`config.mk`:
```
export PLATFORM = asap7
export DESIGN_NAME = id_ibuf_decode
export DESIGN_NICKNAME = d
export VERILOG_FILES = /design/src/rtl/id_ibuf_decode_pkg.sv /design/src/rtl/id_inst_queue.sv /design/src/rtl/id_ibuf_decode.sv
export SDC_FILE = /design/constraint.sdc
export NUM_CORES = 1
export LEC_CHECK = 0
export BUFFER_PORTS_ARGS = -buffer_cell BUFx2_ASAP7_75t_R
export CAP_MARGIN = 20
export CELL_PAD_IN_SITES_DETAIL_PLACEMENT = 0
export CELL_PAD_IN_SITES_GLOBAL_PLACEMENT = 1
export CORE_ASPECT_RATIO = 1.25
export CORE_MARGIN = 0.5
export CORE_UTILIZATION = 35
export CORNER = BC
export DETAILED_ROUTE_END_ITERATION = 8
export PLACE_DENSITY_LB_ADDON = 0.1
export REMOVE_ABC_BUFFERS = 1
export SETUP_SLACK_MARGIN = 15.0
export SYNTH_ARGS = -nofsm -noshare
export SYNTH_HDL_FRONTEND = slang
export SYNTH_SLANG_ARGS = --single-unit
```
`constraint.sdc`:
```
# times in ps, capacitances in fF
create_clock -name clk -period 750 [get_ports clk]
set_clock_uncertainty 20 [all_clocks]
set_input_delay 187.5 -clock clk [delete_from_list [all_inputs] [get_ports clk]]
set_output_delay 187.5 -clock clk [all_outputs]
set_load 3 [all_outputs]
```
`src/rtl/id_ibuf_decode_pkg.sv`:
```
// Shared opcode/func3 constants and ALU control encodings for the
// instruction-buffered decode stage.
package id_ibuf_decode_pkg;

  localparam logic [6:0] OPC_BTYPE   = 7'b1100011;
  localparam logic [6:0] OPC_JTYPE_J = 7'b1101111;
  localparam logic [6:0] OPC_ITYPE_J = 7'b1100111;
  localparam logic [6:0] OPC_UTYPE_L = 7'b0110111;
  localparam logic [6:0] OPC_UTYPE_A = 7'b0010111;
  localparam logic [6:0] OPC_ITYPE_A = 7'b0010011;
  localparam logic [6:0] OPC_RTYPE   = 7'b0110011;
  localparam logic [6:0] OPC_LOAD    = 7'b0000011;
  localparam logic [6:0] OPC_STORE   = 7'b0100011;

  localparam logic [2:0] F3_SLLI      = 3'b001;
  localparam logic [2:0] F3_SRLI_SRAI = 3'b101;

  typedef enum logic [4:0] {
    ALU_ADD, ALU_SUB, ALU_SLL, ALU_SLT, ALU_SLTU, ALU_XOR, ALU_SRL, ALU_SRA,
    ALU_OR, ALU_AND, ALU_BEQ, ALU_BNE, ALU_BLT, ALU_BGE, ALU_BLTU, ALU_BGEU
  } alu_ctrl_e;

  // alt selects SUB/SRA (instruction bit 30)
  function automatic alu_ctrl_e alu_arith(input logic [2:0] f3, input logic alt);
    case (f3)
      3'b000:  return alt ? ALU_SUB : ALU_ADD;
      3'b001:  return ALU_SLL;
      3'b010:  return ALU_SLT;
      3'b011:  return ALU_SLTU;
      3'b100:  return ALU_XOR;
      3'b101:  return alt ? ALU_SRA : ALU_SRL;
      3'b110:  return ALU_OR;
      default: return ALU_AND;
    endcase
  endfunction

  function automatic alu_ctrl_e alu_branch(input logic [2:0] f3);
    case (f3)
      3'b001:  return ALU_BNE;
      3'b100:  return ALU_BLT;
      3'b101:  return ALU_BGE;
      3'b110:  return ALU_BLTU;
      3'b111:  return ALU_BGEU;
      default: return ALU_BEQ;
    endcase
  endfunction

endpackage

```
`src/rtl/id_inst_queue.sv`:
```
// DEPTH-entry FIFO of {pc, instruction} beats; clear has priority over
// push and pop. Callers never push when full nor pop when empty.
module id_inst_queue #(
  parameter int DEPTH = 4,
  parameter int W     = 64
) (
  input  logic         clk,
  input  logic         rst_n,
  input  logic         push,
  input  logic         pop,
  input  logic         clear,
  input  logic [W-1:0] wr_data,
  output logic [W-1:0] rd_data,
  output logic         full,
  output logic         empty
);
  localparam int AW = $clog2(DEPTH);

  logic [W-1:0] mem [DEPTH];
  logic [AW-1:0] wr_ptr, rd_ptr;
  logic [AW:0]   count;

  // NOTE: storage is deliberately not reset; validity lives only in count.
  always_ff @(posedge clk) begin
    if (push) mem[wr_ptr] <= wr_data;
  end

  // NOTE: sequential state uses non-blocking assignments so every register
  // samples pre-edge values regardless of statement order.
  always_ff @(posedge clk or negedge rst_n) begin
    if (!rst_n) begin
      wr_ptr <= '0;
      rd_ptr <= '0;
      count  <= '0;
    end else if (clear) begin
      wr_ptr <= '0;
      rd_ptr <= '0;
      count  <= '0;
    end else begin
      if (push) wr_ptr <= wr_ptr + 1'b1;
      if (pop)  rd_ptr <= rd_ptr + 1'b1;
      count <= count + (AW+1)'(push) - (AW+1)'(pop);
    end
  end

  assign rd_data = mem[rd_ptr];
  assign full    = (count == (AW+1)'(DEPTH));
  assign empty   = (count == '0);

endmodule

```
`src/rtl/id_ibuf_decode.sv`:
```
// Instruction queue between fetch and decode, decoding the queue head into
// ALU operands/control with load-use stall, post-flush kill and jump squash.
module id_ibuf_decode
  import id_ibuf_decode_pkg::*;
#(
  parameter int XLEN        = 32,
  parameter int DEPTH       = 4,
  parameter int KILL_CYCLES = 1,
  parameter int CNT_W       = 16
) (
  input  logic             clk,
  input  logic             rst_n,
  input  logic             if_valid_i,
  input  logic [XLEN-1:0]  if_pc_i,
  input  logic [31:0]      if_inst_i,
  output logic             if_ready_o,
  input  logic             fc_flush_i,
  output logic [4:0]       regs_raddr1_o,
  output logic [4:0]       regs_raddr2_o,
  input  logic [XLEN-1:0]  regs_rdata1_i,
  input  logic [XLEN-1:0]  regs_rdata2_i,
  input  logic             fwd_sel1_i,
  input  logic             fwd_sel2_i,
  input  logic [XLEN-1:0]  fwd_data1_i,
  input  logic [XLEN-1:0]  fwd_data2_i,
  input  logic             ex_load_i,
  input  logic [4:0]       ex_rd_i,
  input  logic             ex_ready_i,
  output logic             id_valid_o,
  output logic [XLEN-1:0]  id_pc_o,
  output logic [XLEN-1:0]  id_op_a_o,
  output logic [XLEN-1:0]  id_op_b_o,
  output logic [4:0]       id_reg_waddr_o,
  output logic [4:0]       id_alu_ctrl_o,
  output logic             id_reg_we_o,
  output logic             id_reg1_re_o,
  output logic             id_reg2_re_o,
  output logic             id_btype_flag_o,
  output logic [XLEN-1:0]  id_btype_pc_o,
  output logic             id_jump_flag_o,
  output logic [XLEN-1:0]  id_jump_pc_o,
  output logic [CNT_W-1:0] stall_cnt_o
);
  localparam int KILL_W = (KILL_CYCLES > 0) ? $clog2(KILL_CYCLES + 1) : 1;

  logic [XLEN+31:0] q_rdata;
  logic q_full, q_empty, push, pop, clear, stall, head_valid;
  logic [KILL_W-1:0] kill_cnt;
  logic [XLEN-1:0] head_pc, rs1_val, rs2_val, imm_i, imm_s, imm_b, imm_u, imm_j;
  logic [31:0] inst;
  logic is_jal, is_jalr, is_br, reg_we, reg1_re, reg2_re;
  logic [XLEN-1:0] op_a, op_b;
  alu_ctrl_e alu_ctrl;

  id_inst_queue #(.DEPTH(DEPTH), .W(XLEN + 32)) u_queue (
    .clk     (clk),
    .rst_n   (rst_n),
    .push    (push),
    .pop     (pop),
    .clear   (clear),
    .wr_data ({if_pc_i, if_inst_i}),
    .rd_data (q_rdata),
    .full    (q_full),
    .empty   (q_empty)
  );

  assign head_valid = !q_empty;
  assign head_pc    = q_rdata[XLEN+31:32];
  assign inst       = head_valid ? q_rdata[31:0] : 32'h0;

  assign regs_raddr1_o = inst[19:15];
  assign regs_raddr2_o = inst[24:20];
  assign rs1_val = fwd_sel1_i ? fwd_data1_i : regs_rdata1_i;
  assign rs2_val = fwd_sel2_i ? fwd_data2_i : regs_rdata2_i;

  assign imm_i = XLEN'($signed(inst[31:20]));
  assign imm_s = XLEN'($signed({inst[31:25], inst[11:7]}));
  assign imm_b = XLEN'($signed({inst[31], inst[7], inst[30:25], inst[11:8], 1'b0}));
  assign imm_u = XLEN'($signed({inst[31:12], 12'h000}));
  assign imm_j = XLEN'($signed({inst[31], inst[19:12], inst[20], inst[30:21], 1'b0}));

  // NOTE: every output of this block gets a default first, so no latches.
  always_comb begin
    op_a     = rs1_val;
    op_b     = rs2_val;
    reg_we   = 1'b0;
    reg1_re  = 1'b0;
    reg2_re  = 1'b0;
    is_jal   = 1'b0;
    is_jalr  = 1'b0;
    is_br    = 1'b0;
    alu_ctrl = ALU_ADD;
    case (inst[6:0])
      OPC_UTYPE_L: begin op_a = '0;      op_b = imm_u;        reg_we = 1'b1; end
      OPC_UTYPE_A: begin op_a = head_pc; op_b = imm_u;        reg_we = 1'b1; end
      OPC_JTYPE_J: begin op_a = head_pc; op_b = XLEN'(4);     reg_we = 1'b1; is_jal = 1'b1; end
      OPC_ITYPE_J: begin
        op_a = head_pc; op_b = XLEN'(4); reg_we = 1'b1; reg1_re = 1'b1; is_jalr = 1'b1;
      end
      OPC_BTYPE: begin
        reg1_re = 1'b1; reg2_re = 1'b1; is_br = 1'b1; alu_ctrl = alu_branch(inst[14:12]);
      end
      OPC_LOAD:  begin op_b = imm_i; reg_we = 1'b1; reg1_re = 1'b1; end
      OPC_STORE: begin op_b = imm_s; reg1_re = 1'b1; reg2_re = 1'b1; end
      OPC_ITYPE_A: begin
        reg_we  = 1'b1;
        reg1_re = 1'b1;
        op_b    = (inst[14:12] == F3_SLLI || inst[14:12] == F3_SRLI_SRAI)
                  ? XLEN'(inst[24:20]) : imm_i;
        alu_ctrl = alu_arith(inst[14:12], (inst[14:12] == F3_SRLI_SRAI) & inst[30]);
      end
      OPC_RTYPE: begin
        reg_we = 1'b1; reg1_re = 1'b1; reg2_re = 1'b1;
        alu_ctrl = alu_arith(inst[14:12], inst[30]);
      end
      default: ;
    endcase
  end

  assign stall = head_valid & ex_load_i & (ex_rd_i != 5'd0) &
                 ((reg1_re & (inst[19:15] == ex_rd_i)) | (reg2_re & (inst[24:20] == ex_rd_i)));

  assign id_valid_o = head_valid & !stall & !fc_flush_i;
  assign pop        = id_valid_o & ex_ready_i;
  assign if_ready_o = !q_full | (kill_cnt != '0);
  assign push       = if_valid_i & if_ready_o & !fc_flush_i & (kill_cnt == '0);
  // A popped jump makes every younger entry, and any same-cycle push, wrong-path.
  assign clear      = fc_flush_i | (pop & (is_jal | is_jalr));

  always_ff @(posedge clk or negedge rst_n) begin
    if (!rst_n) begin
      kill_cnt <= '0;
    end else if (fc_flush_i) begin
      kill_cnt <= KILL_W'(KILL_CYCLES);
    end else if (if_valid_i && kill_cnt != '0) begin
      kill_cnt <= kill_cnt - 1'b1;
    end
  end

  always_ff @(posedge clk or negedge rst_n) begin
    if (!rst_n) begin
      stall_cnt_o <= '0;
    end else if (stall && !fc_flush_i && stall_cnt_o != '1) begin
      stall_cnt_o <= stall_cnt_o + 1'b1;
    end
  end

  assign id_pc_o         = head_pc;
  assign id_op_a_o       = op_a;
  assign id_op_b_o       = op_b;
  assign id_reg_waddr_o  = inst[11:7];
  assign id_alu_ctrl_o   = alu_ctrl;
  assign id_reg_we_o     = reg_we;
  assign id_reg1_re_o    = reg1_re;
  assign id_reg2_re_o    = reg2_re;
  assign id_btype_flag_o = is_br & id_valid_o;
  assign id_btype_pc_o   = head_pc + imm_b;
  assign id_jump_flag_o  = (is_jal | is_jalr) & id_valid_o;
  assign id_jump_pc_o    = is_jalr ? (rs1_val + imm_i) : (head_pc + imm_j);

endmodule

```
`asap7_excerpts/config.mk`:
```
# Some lines of asap7/config.mk
# The design's config.mk overrides what is set with ?=.
export DONT_USE_CELLS          = *x1p*_ASAP7* *xp*_ASAP7*
export DONT_USE_CELLS          += SDF* ICG*
export IO_PLACER_H             ?= M4
export IO_PLACER_V             ?= M5
export PLACE_DENSITY ?= 0.60
export MIN_ROUTING_LAYER       ?= M2
export MIN_CLK_ROUTING_LAYER   ?= M4
export MAX_ROUTING_LAYER       ?= M7
```
`asap7_excerpts/tech.lef`:
```
# Some lines of asap7/lef/asap7_tech_1x_201209.lef
LAYER M2
  TYPE ROUTING ;
  DIRECTION HORIZONTAL ;
  WIDTH 0.018 ;
  PITCH 0.045 0.036 ;
END M2
LAYER M3
  TYPE ROUTING ;
  DIRECTION VERTICAL ;
  PITCH 0.036 ;
  WIDTH 0.018 ;
END M3
LAYER M4
  TYPE ROUTING ;
  DIRECTION HORIZONTAL ;
  PITCH 0.048 ;
  WIDTH 0.024 ;
END M4
LAYER M5
  TYPE ROUTING ;
  DIRECTION VERTICAL ;
  PITCH 0.048 ;
  WIDTH 0.024 ;
END M5
LAYER M6
  TYPE ROUTING ;
  DIRECTION HORIZONTAL ;
  PITCH 0.064 ;
  WIDTH 0.032 ;
END M6
LAYER M7
  TYPE ROUTING ;
  DIRECTION VERTICAL ;
  PITCH 0.064 ;
  WIDTH 0.032 ;
  TYPE ROUTING ;
  DIRECTION VERTICAL ;
END M7
# Some lines of asap7/lef/asap7sc7p5t_28_R_1x_220121a.lef
SITE asap7sc7p5t
  CLASS CORE ;
  SIZE 0.054 BY 0.270 ;
END asap7sc7p5t
```
`asap7_excerpts/setRC.tcl`:
```
# Some lines of asap7/setRC.tcl
# Resistance in kohm and capacitance in fF, per um of wire. Final timing uses extracted values instead.
set_layer_rc -layer M2 -resistance 4.62311E-02 -capacitance 1.84542E-01
set_layer_rc -layer M3 -resistance 3.63251E-02 -capacitance 1.53955E-01
set_layer_rc -layer M4 -resistance 2.03083E-02 -capacitance 1.89434E-01
set_layer_rc -layer M5 -resistance 1.93005E-02 -capacitance 1.71593E-01
set_layer_rc -layer M6 -resistance 1.18619E-02 -capacitance 1.76146E-01
set_layer_rc -layer M7 -resistance 1.25311E-02 -capacitance 1.47030E-01
set_wire_rc -signal -resistance 3.23151E-02 -capacitance 1.73323E-01
set_wire_rc -clock -resistance 5.13971E-02 -capacitance 1.44549E-01
```
`asap7_excerpts/cells.lib`:
```
/* An excerpt, not the whole library; the values are those that the flow read. It holds, for a
   selection of cell families, the type with the most total area after synthesis of the first run.
   Some cells of the worst setup path after layout of the first run are included. Some of that
   path's arcs have their delay table, with only the index points near the path's slews and loads.
   Of an arc's conditions, only those that set its delay on the path are kept. Units and nominal
   conditions, the same in each file, are given once. Other cells, attributes and tables are
   omitted. */
/* asap7/lib/NLDM/asap7sc7p5t_AO_RVT_FF_nldm_211120.lib.gz */
library (asap7sc7p5t_AO_RVT_FF_nldm_211120) {
  delay_model : table_lookup;
  capacitive_load_unit (1,ff);
  leakage_power_unit : "1pW";
  time_unit : "1ps";
  voltage_unit : "1V";
  nom_temperature : 0;
  nom_voltage : 0.77;
  operating_conditions (PVT_0P77V_0C) {
    process : 1;
    temperature : 0;
    voltage : 0.77;
  }
  lu_table_template (delay_template_7x7_x1) {
    variable_1 : input_net_transition;
    variable_2 : total_output_net_capacitance;
  }
  cell (AO21x1_ASAP7_75t_R) {
    area : 0.08748;
    leakage_power () {
      value : 82.0151;
    }
    pin (Y) {
      direction : output;
      function : "(A1 * A2) + (B)";
      max_capacitance : 46.08;
    }
    pin (A1) {
      direction : input;
      capacitance : 0.620008;
    }
    pin (A2) {
      direction : input;
      capacitance : 0.634173;
    }
    pin (B) {
      direction : input;
      capacitance : 0.634463;
    }
  }
  cell (AO32x1_ASAP7_75t_R) {
    area : 0.11664;
    pin (Y) {
      direction : output;
      function : "(A1 * A2 * A3) + (B1 * B2)";
      max_capacitance : 46.08;
      timing () {
        related_pin : "B1";
        timing_sense : positive_unate;
        timing_type : combinational;
        when : "(A1 * A2 * !A3 * B2)";
        cell_fall (delay_template_7x7_x1) {
          index_1 ("5, 10, 20");
          index_2 ("1.44, 2.88");
          values ( \
            "22.8672, 26.9813", \
            "24.1981, 28.2935", \
            "27.2882, 31.3918" \
          );
        }
      }
    }
    pin (A1) {
      direction : input;
      capacitance : 0.555933;
    }
    pin (A2) {
      direction : input;
      capacitance : 0.469737;
    }
    pin (A3) {
      direction : input;
      capacitance : 0.517448;
    }
    pin (B1) {
      direction : input;
      capacitance : 0.485909;
    }
    pin (B2) {
      direction : input;
      capacitance : 0.443089;
    }
  }
}
/* asap7/lib/NLDM/asap7sc7p5t_INVBUF_RVT_FF_nldm_220122.lib.gz */
library (asap7sc7p5t_INVBUF_RVT_FF_nldm_211120) {
  lu_table_template (delay_template_7x7_x1) {
    variable_1 : input_net_transition;
    variable_2 : total_output_net_capacitance;
  }
  cell (INVx1_ASAP7_75t_R) {
    area : 0.04374;
    pin (Y) {
      direction : output;
      function : "!A";
      max_capacitance : 46.08;
      timing () {
        related_pin : "A";
        timing_sense : negative_unate;
        timing_type : combinational;
        cell_fall (delay_template_7x7_x1) {
          index_1 ("20, 40, 80");
          index_2 ("0.72, 1.44");
          values ( \
            "7.4414, 10.1602", \
            "9.35102, 13.0167", \
            "11.6061, 16.525" \
          );
        }
      }
    }
    pin (A) {
      direction : input;
      capacitance : 0.683716;
    }
  }
}
/* asap7/lib/NLDM/asap7sc7p5t_OA_RVT_FF_nldm_211120.lib.gz */
library (asap7sc7p5t_OA_RVT_FF_nldm_211120) {
  lu_table_template (delay_template_7x7_x1) {
    variable_1 : input_net_transition;
    variable_2 : total_output_net_capacitance;
  }
  cell (OA21x2_ASAP7_75t_R) {
    area : 0.10206;
    pin (Y) {
      direction : output;
      function : "(A1 * B) + (A2 * B)";
      max_capacitance : 92.16;
      timing () {
        related_pin : "A1";
        timing_sense : positive_unate;
        timing_type : combinational;
        cell_fall (delay_template_7x7_x1) {
          index_1 ("10, 20");
          index_2 ("1.44, 2.88, 5.76");
          values ( \
            "18.0556, 20.5361, 24.6566", \
            "20.2547, 22.7275, 26.8179" \
          );
        }
      }
    }
    pin (A1) {
      direction : input;
      capacitance : 0.618357;
    }
    pin (A2) {
      direction : input;
      capacitance : 0.64849;
    }
    pin (B) {
      direction : input;
      capacitance : 0.636321;
    }
  }
}
/* asap7/lib/NLDM/asap7sc7p5t_SIMPLE_RVT_FF_nldm_211120.lib.gz */
library (asap7sc7p5t_SIMPLE_RVT_FF_nldm_250407) {
  lu_table_template (delay_template_7x7) {
    variable_1 : input_net_transition;
    variable_2 : total_output_net_capacitance;
  }
  cell (AND3x2_ASAP7_75t_R) {
    area : 0.10206;
    pin (Y) {
      direction : output;
      function : "(A * B * C)";
      max_capacitance : 92.16;
      timing () {
        related_pin : "C";
        timing_sense : positive_unate;
        timing_type : combinational;
        cell_fall (delay_template_7x7) {
          index_1 ("10, 20");
          index_2 ("1.44, 2.88, 5.76");
          values ( \
            "14.8486, 16.9892, 20.7051", \
            "18.0464, 20.1897, 23.9197" \
          );
        }
      }
    }
    pin (A) {
      direction : input;
      capacitance : 0.654126;
    }
    pin (B) {
      direction : input;
      capacitance : 0.612335;
    }
    pin (C) {
      direction : input;
      capacitance : 0.645518;
    }
  }
  cell (NOR2x1_ASAP7_75t_R) {
    area : 0.08748;
    cell_leakage_power : 45.8729;
    leakage_power () {
      value : 45.8729;
    }
    pin (Y) {
      direction : output;
      function : "(!A * !B)";
      max_capacitance : 46.08;
    }
    pin (A) {
      direction : input;
      capacitance : 1.08944;
    }
    pin (B) {
      direction : input;
      capacitance : 1.10419;
    }
  }
  cell (OR4x1_ASAP7_75t_R) {
    area : 0.10206;
    pin (Y) {
      direction : output;
      function : "(A) + (B) + (C) + (D)";
      max_capacitance : 46.08;
      timing () {
        related_pin : "C";
        timing_sense : positive_unate;
        timing_type : combinational;
        cell_fall (delay_template_7x7) {
          index_1 ("5, 10, 20");
          index_2 ("0.72, 1.44");
          values ( \
            "25.011, 27.8934", \
            "25.9044, 28.7735", \
            "27.6714, 30.5369" \
          );
        }
      }
    }
    pin (A) {
      direction : input;
      capacitance : 0.65693;
    }
    pin (B) {
      direction : input;
      capacitance : 0.613645;
    }
    pin (C) {
      direction : input;
      capacitance : 0.612334;
    }
    pin (D) {
      direction : input;
      capacitance : 0.630443;
    }
  }
  cell (XNOR2x2_ASAP7_75t_R) {
    area : 0.16038;
    cell_leakage_power : 154.365;
    leakage_power () {
      value : 154.365;
    }
    pin (Y) {
      direction : output;
      function : "(A * B) + (!A * !B)";
      max_capacitance : 92.16;
    }
    pin (A) {
      direction : input;
      capacitance : 1.08224;
    }
    pin (B) {
      direction : input;
      capacitance : 1.01434;
    }
  }
}
/* asap7/lib/NLDM/asap7sc7p5t_SEQ_RVT_FF_nldm_220123.lib */
library (asap7sc7p5t_SEQ_RVT_FF_nldm_220123) {
  cell (DFFHQNx1_ASAP7_75t_R) {
    area : 0.2916;
    leakage_power () {
      value : 150.698;
    }
    pin (QN) {
      direction : output;
      function : "IQN";
      max_capacitance : 46.08;
    }
    pin (CLK) {
      direction : input;
      capacitance : 0.52201;
    }
    pin (D) {
      direction : input;
      capacitance : 0.62135;
    }
    ff (IQN,IQNN) {
      clocked_on : "CLK";
      next_state : "!D";
    }
  }
}
```
[After elaboration in Yosys (flattened, before gate mapping)]
Memory sizes are Yosys's and may differ from the RTL's.
Cells that the tools add are included.
Storage, ports and cells
  register bits: 24
  output and inout bits: 203
  logic and storage cells: 105
  input port bits: 205
  bits in writable memories: 256
  memories: 1
Operators by class
  add/subtract/negate cells: 9
  muxes and demuxes: 30
  reduce and logical (&&, ||, !) cells: 20
  bitwise operators: 20
  equality and inequality tests: 20
Memories
  u_queue.mem: depth 4, width 64, rd ports 1, clocked after memory_dff 0, wr ports 1, RTL line id_inst_queue.sv:19  | logic [W-1:0] mem [DEPTH];
Operators by type and width (count)
  2-to-1 mux 32 bit: 5
  case mux 32 bit (5 select lines): 1
  adder 32 bit: 3
  case mux 32 bit (2 select lines): 1
  case mux 4 bit (7 select lines): 2
  == test 7 x 6 -> 1 bit (second input constant): 3
  == test 7 bit (second input constant): 3
  adder 16 x 1 -> 16 bit (second input constant): 1
  != test 16 bit (second input constant): 1
  bitwise AND 1 bit: 15
  == test 3 bit (second input constant): 5
  case mux 3 bit (5 select lines): 1
  == test 7 x 5 -> 1 bit (second input constant): 2
  2-to-1 mux 1 bit: 14
  case mux 4 bit (3 select lines): 1
  == test 5 bit: 2
  2-to-1 mux 2 bit: 4
  == test 7 x 2 -> 1 bit (second input constant): 1
  OR reduction 7 bit: 1
  == test 3 x 2 -> 1 bit (second input constant): 2
  logical NOT 3 bit: 2
  nonzero test 2 bit: 3
  OR reduction 3 bit: 2
  OR reduction 6 bit: 1
  13 further kinds: 23

[Depth between registers and ports, before layout]
Gate-level depths: netlist of the first run.
  word-level depth: 15
  gate-level depth with buffers: 22
  gate-level depth less buffers: 17

[Modules after synthesis]
Synthesis of the first run repeated with hierarchy kept, for this count alone.
Second synthesis, totals
  cell total of the unflattened synthesis: 2941
  area total of the unflattened synthesis: 334.640 µm²
By module, submodules not included
  id_inst_queue: sequential area each 77.303 µm², times used 1, area each 183.460 µm², cells each 1521
  id_ibuf_decode: sequential area each 6.444 µm², times used 1, area each 151.180 µm², cells each 1420

[Least setup slack after synthesis of the first run]
No wires, ideal clock.
  kind: input port to output port
  from: input port fwd_sel1_i
  to: output port id_jump_pc_o[30]
  stages on the path: 16
  required time: 542.5 ps
  arrival: 542.5 ps
  setup slack: 0.0 ps
  path buffers: 1
  cells stage by stage: BUFx2 > AND2x2 > AO21x1 > AND2x2 > FAx1 > INVx1 > OA21x2 > AO33x2 > OR4x1 > AND3x2 > AO221x2 > AO21x2 > AO32x1 > AND4x1 > OR4x1 > OR3x1
On the way
  word-level cells in the longest chain between the ends: 3
Ends and longest elaborated chain
  from (decl): RTL line id_ibuf_decode.sv:22  | input logic fwd_sel1_i,
  2-to-1 mux 32 bit: RTL line id_ibuf_decode.sv:73  | assign rs1_val = fwd_sel1_i ? fwd_data1_i : regs_rdata1_i;
  adder 32 bit: RTL line id_ibuf_decode.sv:159  | assign id_jump_pc_o = is_jalr ? (rs1_val + imm_i) : (head_pc + imm_j);
  2-to-1 mux 32 bit: RTL line id_ibuf_decode.sv:159
  to (decl): RTL line id_ibuf_decode.sv:41  | output logic [XLEN-1:0] id_jump_pc_o,
No other way between the ends.

[Worst setup path after layout of the first run]
Ends and elaborated chain as after synthesis.

[Use of the excerpt's cells after synthesis of the first run]
Instances and area
  DFFHQNx1: count 256, area of all instances 74.650 µm²
  AO21x1: count 429, area of all instances 37.529 µm²
  NOR2x1: count 279, area of all instances 24.407 µm²
  XNOR2x2: count 126, area of all instances 20.208 µm²
  OA21x2: count 93, area of all instances 9.492 µm²
  INVx1: count 147, area of all instances 6.430 µm²
  OR4x1: count 29, area of all instances 2.960 µm²
  AO32x1: count 24, area of all instances 2.799 µm²
  AND3x2: count 1, area of all instances 0.102 µm²
  other types (46): count 1263, area of all instances 139.341 µm²
  all cells: count 2647, area of all instances 317.917 µm²

[Cell delays on the worst setup path of the routed design of the first run]
With extracted wires. A load is pins plus wire; the timer also models wire resistance, so a delay can differ from the table's value at that load.
Start of the path
  kind: input port to output port
  input arrival: 187.5 ps
Arc by arc
  BUFx12f: pins A to Y, edge in and out fall to fall, wire delay to the input 0.3 ps, input transition 1.0 ps, load capacitance 6.76 fF, arc delay 10.6 ps
  AND2x4: pins B to Y, edge in and out fall to fall, wire delay to the input 2.2 ps, input transition 10.0 ps, load capacitance 0.75 fF, arc delay 13.4 ps
  AO21x1: pins B to Y, edge in and out fall to fall, wire delay to the input 0.1 ps, input transition 4.5 ps, load capacitance 1.73 fF, arc delay 17.7 ps
  AND2x2: pins B to Y, edge in and out fall to fall, wire delay to the input 0.2 ps, input transition 12.2 ps, load capacitance 1.88 fF, arc delay 16.9 ps
  FAx1: pins CI to CON, edge in and out fall to rise, wire delay to the input 0.2 ps, input transition 8.5 ps, load capacitance 1.62 fF, arc delay 19.3 ps
  INVx1: pins A to Y, edge in and out rise to fall, wire delay to the input 0.1 ps, input transition 33.9 ps, load capacitance 1.37 fF, arc delay 11.8 ps
  OA21x2: pins A1 to Y, edge in and out fall to fall, wire delay to the input 0.0 ps, input transition 14.5 ps, load capacitance 0.80 fF, arc delay 17.9 ps
  AO33x2: pins A2 to Y, edge in and out fall to fall, wire delay to the input 0.1 ps, input transition 6.5 ps, load capacitance 1.71 fF, arc delay 29.8 ps
  OR4x1: pins B to Y, edge in and out fall to fall, wire delay to the input 0.3 ps, input transition 11.9 ps, load capacitance 2.24 fF, arc delay 30.4 ps
  AND3x2: pins C to Y, edge in and out fall to fall, wire delay to the input 0.4 ps, input transition 18.2 ps, load capacitance 2.69 fF, arc delay 19.2 ps
  AO221x2: pins B2 to Y, edge in and out fall to fall, wire delay to the input 0.3 ps, input transition 10.0 ps, load capacitance 3.70 fF, arc delay 29.3 ps
  AO21x2: pins A2 to Y, edge in and out fall to fall, wire delay to the input 0.8 ps, input transition 17.2 ps, load capacitance 1.45 fF, arc delay 20.3 ps
  AO32x1: pins B1 to Y, edge in and out fall to fall, wire delay to the input 0.1 ps, input transition 8.1 ps, load capacitance 1.63 fF, arc delay 24.2 ps
  AND4x1: pins C to Y, edge in and out fall to fall, wire delay to the input 0.2 ps, input transition 13.2 ps, load capacitance 0.83 fF, arc delay 14.5 ps
  OR4x1: pins C to Y, edge in and out fall to fall, wire delay to the input 0.1 ps, input transition 9.1 ps, load capacitance 1.17 fF, arc delay 27.5 ps
  OR3x1: pins A to Y, edge in and out fall to fall, wire delay to the input 0.2 ps, input transition 12.3 ps, load capacitance 0.93 fF, arc delay 20.6 ps
  BUFx3: pins A to Y, edge in and out fall to fall, wire delay to the input 0.1 ps, input transition 9.6 ps, load capacitance 3.20 fF, arc delay 15.5 ps
End of the path
  arrival: 532.1 ps
  required time: 542.5 ps
  setup slack: 10.4 ps

==> results of run 1 <==
-- cell families after synthesis --
family / count (synthesis)
AND/OR/NAND/NOR: 903
flip-flops: 280
buffers and inverters: 373
AO/OA/AOI/OAI: 903
other: 2
adder cells (fa/ha/maj): 17
XOR/XNOR: 169
-- cell usage in the layout, fill, tap and decap left out, types with 13 or more instances in the layout --
cell / count
AO32x1: 24
DFFHQNx1: 256
OA211x2: 115
INVx1: 144
OR4x1: 28
XOR2x2: 39
BUFx6f: 23
NAND2x1: 131
OR3x1: 58
TIEHIx1: 24
BUFx3: 132
AND3x1: 59
OAI21x1: 44
AND4x1: 26
DFFASRHQNx1: 24
AOI21x1: 32
AO221x1: 30
AO21x2: 14
BUFx16f: 15
AO211x2: 29
AND2x2: 214
MAJx2: 13
NOR2x1: 278
AO21x1: 417
AOI211x1: 22
OR2x2: 64
AO22x1: 42
OA21x2: 93
XNOR2x2: 126
BUFx2: 402
-- Yosys cell counts, drive strengths merged (2+ instances only) --
cell type and instances:
AO22 42, AOI21 32, AOI211 22, NAND3 2, MAJ 13, BUF 219
OA211 115, FA 4, OR3 60, OAI22 3, NOR2 279, OR4 29
AO33 5, AND3 65, AO221 33, AO222 5, AO211 29, INV 154
AND5 6, AO32 24, AND4 27, OR2 65, XNOR2 130, AND2 219
AO21 431, OAI21 44, OA33 3, OA22 5, OA21 93, AOI22 6
AO31 5, NOR3 6, DFFASRHQN 24, DFFHQN 256, NAND2 137, AOI221 3
OR5 8, XOR2 39
-- layout make-up --
| type | count | area (sq um) | share of cell area, % |
|---|---|---|---|
| Tap cell | 311 | 9.07 | 2.47 |
| Clock buffer | 25 | 7.19 | 1.96 |
| Multi-Input combinational cell | 1992 | 212 | 57.6 |
| Timing Repair inverter | 1 | 0.0583 | 0.0159 |
| Tie cell | 25 | 1.09 | 0.298 |
| Clock inverter | 4 | 0.467 | 0.127 |
| Inverter | 154 | 6.98 | 1.90 |
| Timing Repair Buffer | 571 | 47.1 | 12.8 |
| Sequential cell | 280 | 83.7 | 22.8 |
-- path summary, 6_finish.rpt --
kind | endpoint | cells past startpoint
setup reg to reg | u_queue.count[2] | 18
setup / recovery | id_jump_pc_o[30] | 17
min in group asynchronous | stall_cnt_o[4] | 1
hold / removal | stall_cnt_o[15] | 1
hold reg to reg | stall_cnt_o[15] | 1
max in group asynchronous | kill_cnt | 1
-- metal layers --
metal  vias to the layer above  track usage (%)  wire length [um]
M1                        9919                -                 -
M2                       14600             28.1              4100
M3                        1554             26.1              5100
M4                         229             3.08               883
M5                           2             2.63               335
M6                           0                0                 0
M7                           -                0                 0
-- power breakdown --
part           switching [uW]  leakage [uW]  internal (uW)
Sequential               82.6        0.0382            739
Clock                     219       0.00755            276
Combinational            1460         0.209           1460
Total                    1760         0.254           2470
-- per-stage QoR --
stage          std cells  utilization, %  hold slack (ps)
2_1_floorplan       2451               -             17.5
3_3_place_gp        3258            38.9             19.5
3_5_place_dp        3258            38.9             19.7
4_1_cts             3312            40.1             20.2
5_1_grt             3363            40.8             21.1
6_report            3363            40.8             20.2
-- repair_timing --
action | 4_1_cts | 5_1_grt
resized for setup | 35 | 44
hold endpoints to repair | 0 | 0
setup buffers | 22 | 48
pin swaps | 20 | 33
cloned | 3 | 3
endpoints found under the setup margin | 33 | 25
-- registers in the layout, summed over array words and instances, names as in the netlist --
| name | count |
|---|---|
| kill_cnt | 1 |
| stall_cnt_o | 16 |
| u_queue.count | 3 |
| u_queue.mem | 256 |
| u_queue.rd_ptr | 2 |
| u_queue.wr_ptr | 2 |
-- critical path: stages --
cell and delay [ps]:
BUFx12f 11, AND2x4 13, AO21x1 18, AND2x2 17, FAx1 19, INVx1 12
OA21x2 18, AO33x2 30, OR4x1 30, AND3x2 19, AO221x2 29, AO21x2 20
AO32x1 24, AND4x1 14, OR4x1 27, OR3x1 21, BUFx3 15
==> flow_metrics.tcl, run 1 <==
set metrics [dict create \
    setup_ws_ps 10.4 \
    fin_crit_sh_pct 98.6 \
    timing.fmax_ghz 1.35 \
    synth-adder-area-share_pct 0.793 \
    nFillCells 4732 \
    netlist_area_sq_um 318 \
    power_density_mw_per_mm2 11500 \
    grt_max_degree 60 \
    worstSetupPathType "in -> out" \
    synth_warnings 1 \
    cts_tree "done" \
    hpwl_mm 7.87 \
    rsz0062_at_grt "true" \
    nNetsFinal 3251 \
    postCtsHoldBufs 0 \
    setup_violations 0 \
    grtUsageTotal_pct 12.4 \
    cp_data_required_time_ps 543 \
    h-tree-depth 1 \
    dpl_cell_area_sq_um 350 \
    clk_latency_ps 71 \
    drc 0 \
    arrival_ps 532 \
    r2r_slack_ps 232 \
    firstDrtPassIters 4 \
    drt_wl_total_mm 10.4 \
    diodes 0 \
    r2r-start "u_queue.rd_ptr[0]" \
    final_area_sq_um 367 \
    detail-route-antenna-nets 0 \
    ys_async_sr_fraction_pct 8.57 \
    clk_pin_slew_worst_paths_ps 14 \
    timing.critical_path.to_type "output port" \
    dp_slack_ps -3.72 \
    portBuffers 406 \
    grt_pass1_wl_mm 14.7 \
    synthSimpleGateAreaFrac_pct 25.4 \
    slew-limit-headroom_pct 26.0 \
    cp_max_fo 5 \
    place_congestion 0.604 \
    start_util_pct 35.3 \
    hold_viol 0 \
    num_rows 124 \
    power_uw 4240 \
    drive_gt1_share_pct 44.9 \
    io_pins 408 \
    fin_setup_tns_ps 0 \
    synth_top_area_cell "DFFHQNx1" \
    p_leak_uw 0.254 \
    die_w_um 28.0 \
    ys_ff_latch 280 \
    hold_class "reg -> reg" \
    start_kind "input port" \
    die_y_um 34.7 \
    grt_pass1_vias 23200 \
    synth_xor_area_share_pct 8.54 \
    vdd_drop_max_mv 5.00 \
    vias 26300 \
    vias_per_cell 7.82 \
    synthFlopType "DFFHQNx1" \
    cts-root-buf "BUFx8" \
    outcome "finished clean" \
    synth_comb_area_leader "compound AO/OA/AOI/OAI gates" \
    die_area_sq_um 970 \
    maxSlewViolCount 0 \
    coreArea_sq_um 900 \
    clock_sinks 280 \
    syn_inst 2647 \
    hp-start "stall_cnt_o[15]" \
    grt_overflow 0 \
    synth.top_cell.area_share_pct 23.5 \
    tightestPinTransition_ps 237 \
    synth_compound_area_share_pct 31.4 \
    avgSynthCellArea_sq_um 0.120 \
    layout_min_cycle_time_ps 740 \
    max-cap-violations 0 \
    route.detailed.wl_per_inst_um 3.10 \
    area_growth_pct 15.5 \
    synth-seq-area-share_pct 26.3 \
    drt-initial-drc-count 552 \
    crit_path_start "fwd_sel1_i" \
    synthDistinctLibCells 55 \
    ctsLongestPathBuffers 3 \
    synthTopCellsByArea "DFFHQNx1 23%, AO21x1 12%, NOR2x1 7.7%, XNOR2x2 6.4%, AND2x2 6.0%" \
    numCtsBuffers 17 \
]
Power figures use the tool's default switching activity.
==> run 2: changes to the inputs <==
- CORE_UTILIZATION: 35 -> 45
- RECOVER_POWER: default -> 100
==> flow_metrics.tcl, run 2 (same netlist as run 1, synthesis figures left out) <==
set metrics [dict create \
    outcome "finished with violations" \
    violations "max-capacitance violations, max-slew violations" \
    start_kind "flip-flop" \
    hpwl_mm 7.22 \
    r2r_slack_ps 91 \
    crit_buf_inv 5 \
    drive_gt1_share_pct 43.8 \
    area_growth_pct 12.7 \
    detail-route-antenna-nets 0 \
    r2r-start "u_queue.count[0]" \
    clk_pin_slew_worst_paths_ps 14 \
    utilization_pct 51.4 \
    die_area_sq_um 761 \
    maxSlewViolCount 217 \
    regMostFlops "u_queue.mem" \
    diodes 0 \
    start_util_pct 45.6 \
    hold_viol 0 \
    grt_max_degree 89 \
    worstSetupPathType "reg -> out" \
    power_frac_comb_pct 69.1 \
    io_pins 408 \
    crit_slowest_cell "DFFASRHQNx1" \
    grt_overflow 0 \
    clock_sinks 280 \
    slew-limit-headroom_pct -111 \
    cp_max_fo 34 \
    route.detailed.wl_per_inst_um 2.99 \
    cp_data_required_time_ps 543 \
    portBuffers 406 \
    grt_pass1_wl_mm 13.8 \
    arrival_ps 533 \
    drt-initial-drc-count 593 \
    nNetsFinal 3223 \
    grtUsageTotal_pct 14.7 \
    die_w_um 24.8 \
    cts-root-buf "BUFx8" \
    hold_class "reg -> reg" \
    drc 0 \
    max-cap-violations 3 \
    p_leak_uw 0.246 \
    cp_num_cells 16 \
    p_sw_share_pct 42.0 \
    crit_path_start "u_queue.rd_ptr[1]" \
    die_y_um 30.7 \
    timing.fmax_ghz 1.35 \
    clock_power_share_pct 10.8 \
    power_frac_seq_pct 20.1 \
    rsz0062_at_grt "true" \
    place_congestion 0.616 \
    drt_wl_total_mm 9.71 \
    largest_registers "u_queue.mem x256, stall_cnt_o x16, u_queue.count x3" \
    vdd_drop_max_mv 2.95 \
    cp_top_family "compound AO/OA/AOI/OAI gates" \
    tightestPinTransition_ps 676 \
    slowest_delay_ps 50 \
    p_int_uw 2370 \
    rr_endpoint "u_queue.mem[0][44]" \
    firstDrtPassIters 4 \
    crit_end "id_btype_pc_o[25]" \
    path_cells "BUFx2, BUFx3, BUFx10, OA211x2, NOR2x2, INVx1, XNOR2x2, AO33x2, AOI21x1, OAI21x1, AO221x2, OR5x1, OA211x2, AO21x1, XOR2x2, BUFx2" \
    h-tree-depth 1 \
    coreArea_sq_um 698 \
    ctsLongestPathBuffers 3 \
    largest_reg_flops 256 \
    vias_per_cell 8.20 \
    final_cell_mix "440 x BUFx2, 425 x AO21x1, 275 x NOR2x1" \
    vias 26600 \
    power_density_mw_per_mm2 11400 \
    final_common_cell "BUFx2" \
    grt_pass1_vias 22900 \
    timing.critical_path.to_type "output port" \
    power_uw 4090 \
    fin_crit_sh_pct 98.7 \
    numCtsBuffers 16 \
    cts_tree "done" \
    hold_depth 1 \
    layout_min_cycle_time_ps 740 \
    postCtsHoldBufs 0 \
    p_switching_uw 1720 \
    setup_violations 0 \
    num_rows 109 \
    clk_latency_ps 69 \
    r2r_cells 7 \
]
## run 2: final cells by class
type | count | area (sq um)
multi-input cells | 1992 | 211
repair buffers | 545 | 42.8
well taps | 218 | 6.36
fillers | 3905 | 339
inverters | 154 | 6.88
tie cells | 25 | 1.09
flip-flops and latches | 280 | 83.7
clock inverters | 4 | 0.394
clock buffers | 24 | 6.14
## run 2: per-layer routing
metal  share of wire [%]  vias up  wire length [um]  global-route usage [%]
M1                     -     9863                 -                       -
M2                    37    14700              3620                    33.6
M3                    50     1770              4810                    31.0
M4                   9.8      265               951                    3.16
M5                   3.2        8               309                    3.09
M6                  0.14        2                14                  0.0838
M7                 0.031        -                 3                  0.0589
## run 2: worst min path at each step
stage,from,endpoint,slack [ps]
2_1_floorplan,stall_cnt_o[15],stall_cnt_o[15],17
3_3_place_gp,stall_cnt_o[15],stall_cnt_o[15],19
3_5_place_dp,stall_cnt_o[15],stall_cnt_o[15],19
4_1_cts,stall_cnt_o[15],stall_cnt_o[15],20
5_1_grt,stall_cnt_o[15],stall_cnt_o[15],21
6_report,stall_cnt_o[15],stall_cnt_o[15],20
## run 2: metrics by stage
stage	cell area [sq um]	std cells	setup TNS, ps	setup slack (ps)	hold slack, ps
2_1_floorplan	302	2451	-81676	-545	17.5
3_3_place_gp	347	3167	-29.7	-8.79	19.5
3_5_place_dp	347	3167	-49.5	-10.6	19.4
4_1_cts	357	3223	0	9.11	19.8
5_1_grt	358	3242	0	2.08	20.6
6_report	358	3242	0	9.64	19.8
## run 2: what timing repair did
action / 4_1_cts / 5_1_grt
setup buffers: 26 / 17
pin swaps: 25 / 34
resized for setup: 36 / 18
gates cloned: 2 / 1
endpoints found under the setup margin: 67 / 20
## run 2: power groups by stage
stage | Sequential, uW | Combinational, uW | Clock (uW)
5_1_grt | 826 | 2900 | 459
4_1_cts | 822 | 2790 | 443
3_5_place_dp | 840 | 2750 | 0
6_report | 821 | 2830 | 440
3_3_place_gp | 839 | 2740 | 0
2_1_floorplan | 855 | 2140 | 0
==> run 3: changes to the inputs <==
--- a/constraint.sdc
+++ b/constraint.sdc
@@ -4,3 +4,3 @@
 set_input_delay 187.5 -clock clk [delete_from_list [all_inputs] [get_ports clk]]
 set_output_delay 187.5 -clock clk [all_outputs]
-set_load 3 [all_outputs]
+set_load 1 [all_outputs]
==> flow_metrics.tcl, run 3 (same netlist as run 1, synthesis figures left out) <==
set metrics [dict create \
    cp_max_fo 7 \
    drc 0 \
    clock_sinks 280 \
    drive_gt1_share_pct 43.7 \
    largest_reg_flops 256 \
    slowest_delay_ps 29 \
    numCtsBuffers 16 \
    drt-initial-drc-count 496 \
    diodes 0 \
    largest_registers "u_queue.mem x256, stall_cnt_o x16, u_queue.count x3" \
    grt_pass1_wl_mm 13.8 \
    fin_crit_sh_pct 98.3 \
    fin_cells 3230 \
    setup_violations 0 \
    slew-limit-headroom_pct -59.6 \
    utilization_pct 51.2 \
    io_pins 408 \
    p_leak_uw 0.245 \
    grtUsageTotal_pct 14.6 \
    vdd_drop_max_mv 3.26 \
    coreArea_sq_um 698 \
    route.detailed.wl_per_inst_um 2.98 \
    portBuffers 406 \
    worstSetupPathType "in -> out" \
    grt_max_degree 90 \
    num_rows 109 \
    clk_latency_ps 69 \
    grt_overflow 0 \
    violations "max-capacitance violations, max-slew violations" \
    outcome "finished with violations" \
    max-cap-violations 3 \
    regMostFlops "u_queue.mem" \
    crit_slowest_cell "AO33x2" \
    crit_buf_inv 3 \
    h-tree-depth 1 \
    place_inst 3154 \
    hpwl_mm 7.21 \
    path_cells "BUFx12f, AND2x4, AO21x2, AND2x2, FAx1, INVx1, OA21x2, AO33x2, OR4x1, AND3x2, AO221x1, AO21x2, AO32x1, AND4x1, OR4x1, OR3x1, BUFx3" \
    die_y_um 30.7 \
    clk_pin_slew_worst_paths_ps 16 \
    arrival_ps 530 \
    vias_per_cell 8.07 \
    cp_data_required_time_ps 543 \
    die_area_sq_um 761 \
    vias 26100 \
    timing.fmax_ghz 1.36 \
    hold_class "reg -> reg" \
    area_growth_pct 12.4 \
    cts-root-buf "BUFx8" \
    timing.critical_path.to_type "output port" \
    ctsLongestPathBuffers 3 \
    final_cell_mix "431 x BUFx2, 422 x AO21x1, 276 x NOR2x1" \
    grt_pass1_vias 23500 \
    maxSlewViolCount 107 \
    postCtsHoldBufs 0 \
    hold_ws_ps 19.9 \
    place_congestion 0.612 \
    cts_tree "done" \
    power_density_mw_per_mm2 10900 \
    final_common_cell "BUFx2" \
    firstDrtPassIters 4 \
    start_util_pct 45.6 \
    nNetsFinal 3216 \
    hold_viol 0 \
    tightestPinTransition_ps 511 \
    layout_min_cycle_time_ps 738 \
    drt_wl_total_mm 9.62 \
    cp_top_family "simple AND/OR/NAND/NOR gates" \
    detail-route-antenna-nets 0 \
    die_w_um 24.8 \
    start_kind "input port" \
    rsz0062_at_grt "true" \
]
==> run 3: changes by cell type in the layout (fill, tap and decap cells not counted), moves of 3 or more <==
cell,change
BUFx12,-3
INVx1,-3
INVx3,+5
AND3x1,+3
BUFx3,+6
AO21x2,+3
BUFx2,-9
AO21x1,-3
NAND2x1,-3
NAND2x2,+3
BUFx4f,-5
==> run 3: per-layer routing <==
metal	GRT usage [%]	wire (um)	vias up
M7	0	0	-
M1	-	-	9849
M6	0	0	0
M5	3.48	345	0
M3	30.9	4700	1691
M2	33.1	3590	14300
M4	3.49	983	253
==> run 3: timing repair <==
action                     CTS  global route
pin swaps                   17            23
setup buffers               22            23
cloned                       4             2
gates resized for setup     32            27
setup endpoints to repair   26            67
==> run 3: stage by stage <==
| stage | total power, uW | TNS [ps] | cell area, sq um | setup slack [ps] |
|---|---|---|---|---|
| global placement | 3390 | -19.4 | 346 | -7.27 |
| global route | 4010 | 0 | 357 | 3.12 |
| detailed placement | 3400 | -26.5 | 346 | -8.22 |
| floorplan | 2810 | -80417 | 302 | -541 |
| CTS | 3860 | 0 | 356 | 13.9 |
| finish | 3900 | 0 | 357 | 12.5 |
==> run 3: path summary, 6_finish.rpt <==
check	start	endpoint	slack [ps]	cells after the start
worst min register to register	stall_cnt_o[15]	stall_cnt_o[15]	20	1
worst min-delay path	stall_cnt_o[15]	stall_cnt_o[15]	20	1
max in group asynchronous	rst_n	stall_cnt_o[6]	579	1
min in group asynchronous	rst_n	stall_cnt_o[14]	109	1
worst max register to register	u_queue.count[1]	u_queue.mem[0][44]	174	8
worst max-delay path	fwd_sel1_i	id_jump_pc_o[30]	12	17
==> run 3: area by class of cell <==
| class | instances | area (sq um) |
|---|---|---|
| fillers | 3829 | 340 |
| multi-input cells | 1993 | 211 |
| flip-flops and latches | 280 | 83.7 |
| repair buffers | 536 | 41.7 |
| inverters | 154 | 6.98 |
| well taps | 218 | 6.36 |
| clock buffers | 20 | 6.12 |
| tie cells | 25 | 1.09 |
| clock inverters | 3 | 0.233 |
| repair inverters | 1 | 0.0583 |
==> run 3: power by group <==
| part | switching (uW) | internal (uW) | leakage (uW) |
|---|---|---|---|
| registers | 81.2 | 738 | 0.0382 |
| logic | 1250 | 1390 | 0.200 |
| clock network | 201 | 235 | 0.00633 |
| total | 1530 | 2370 | 0.245 |
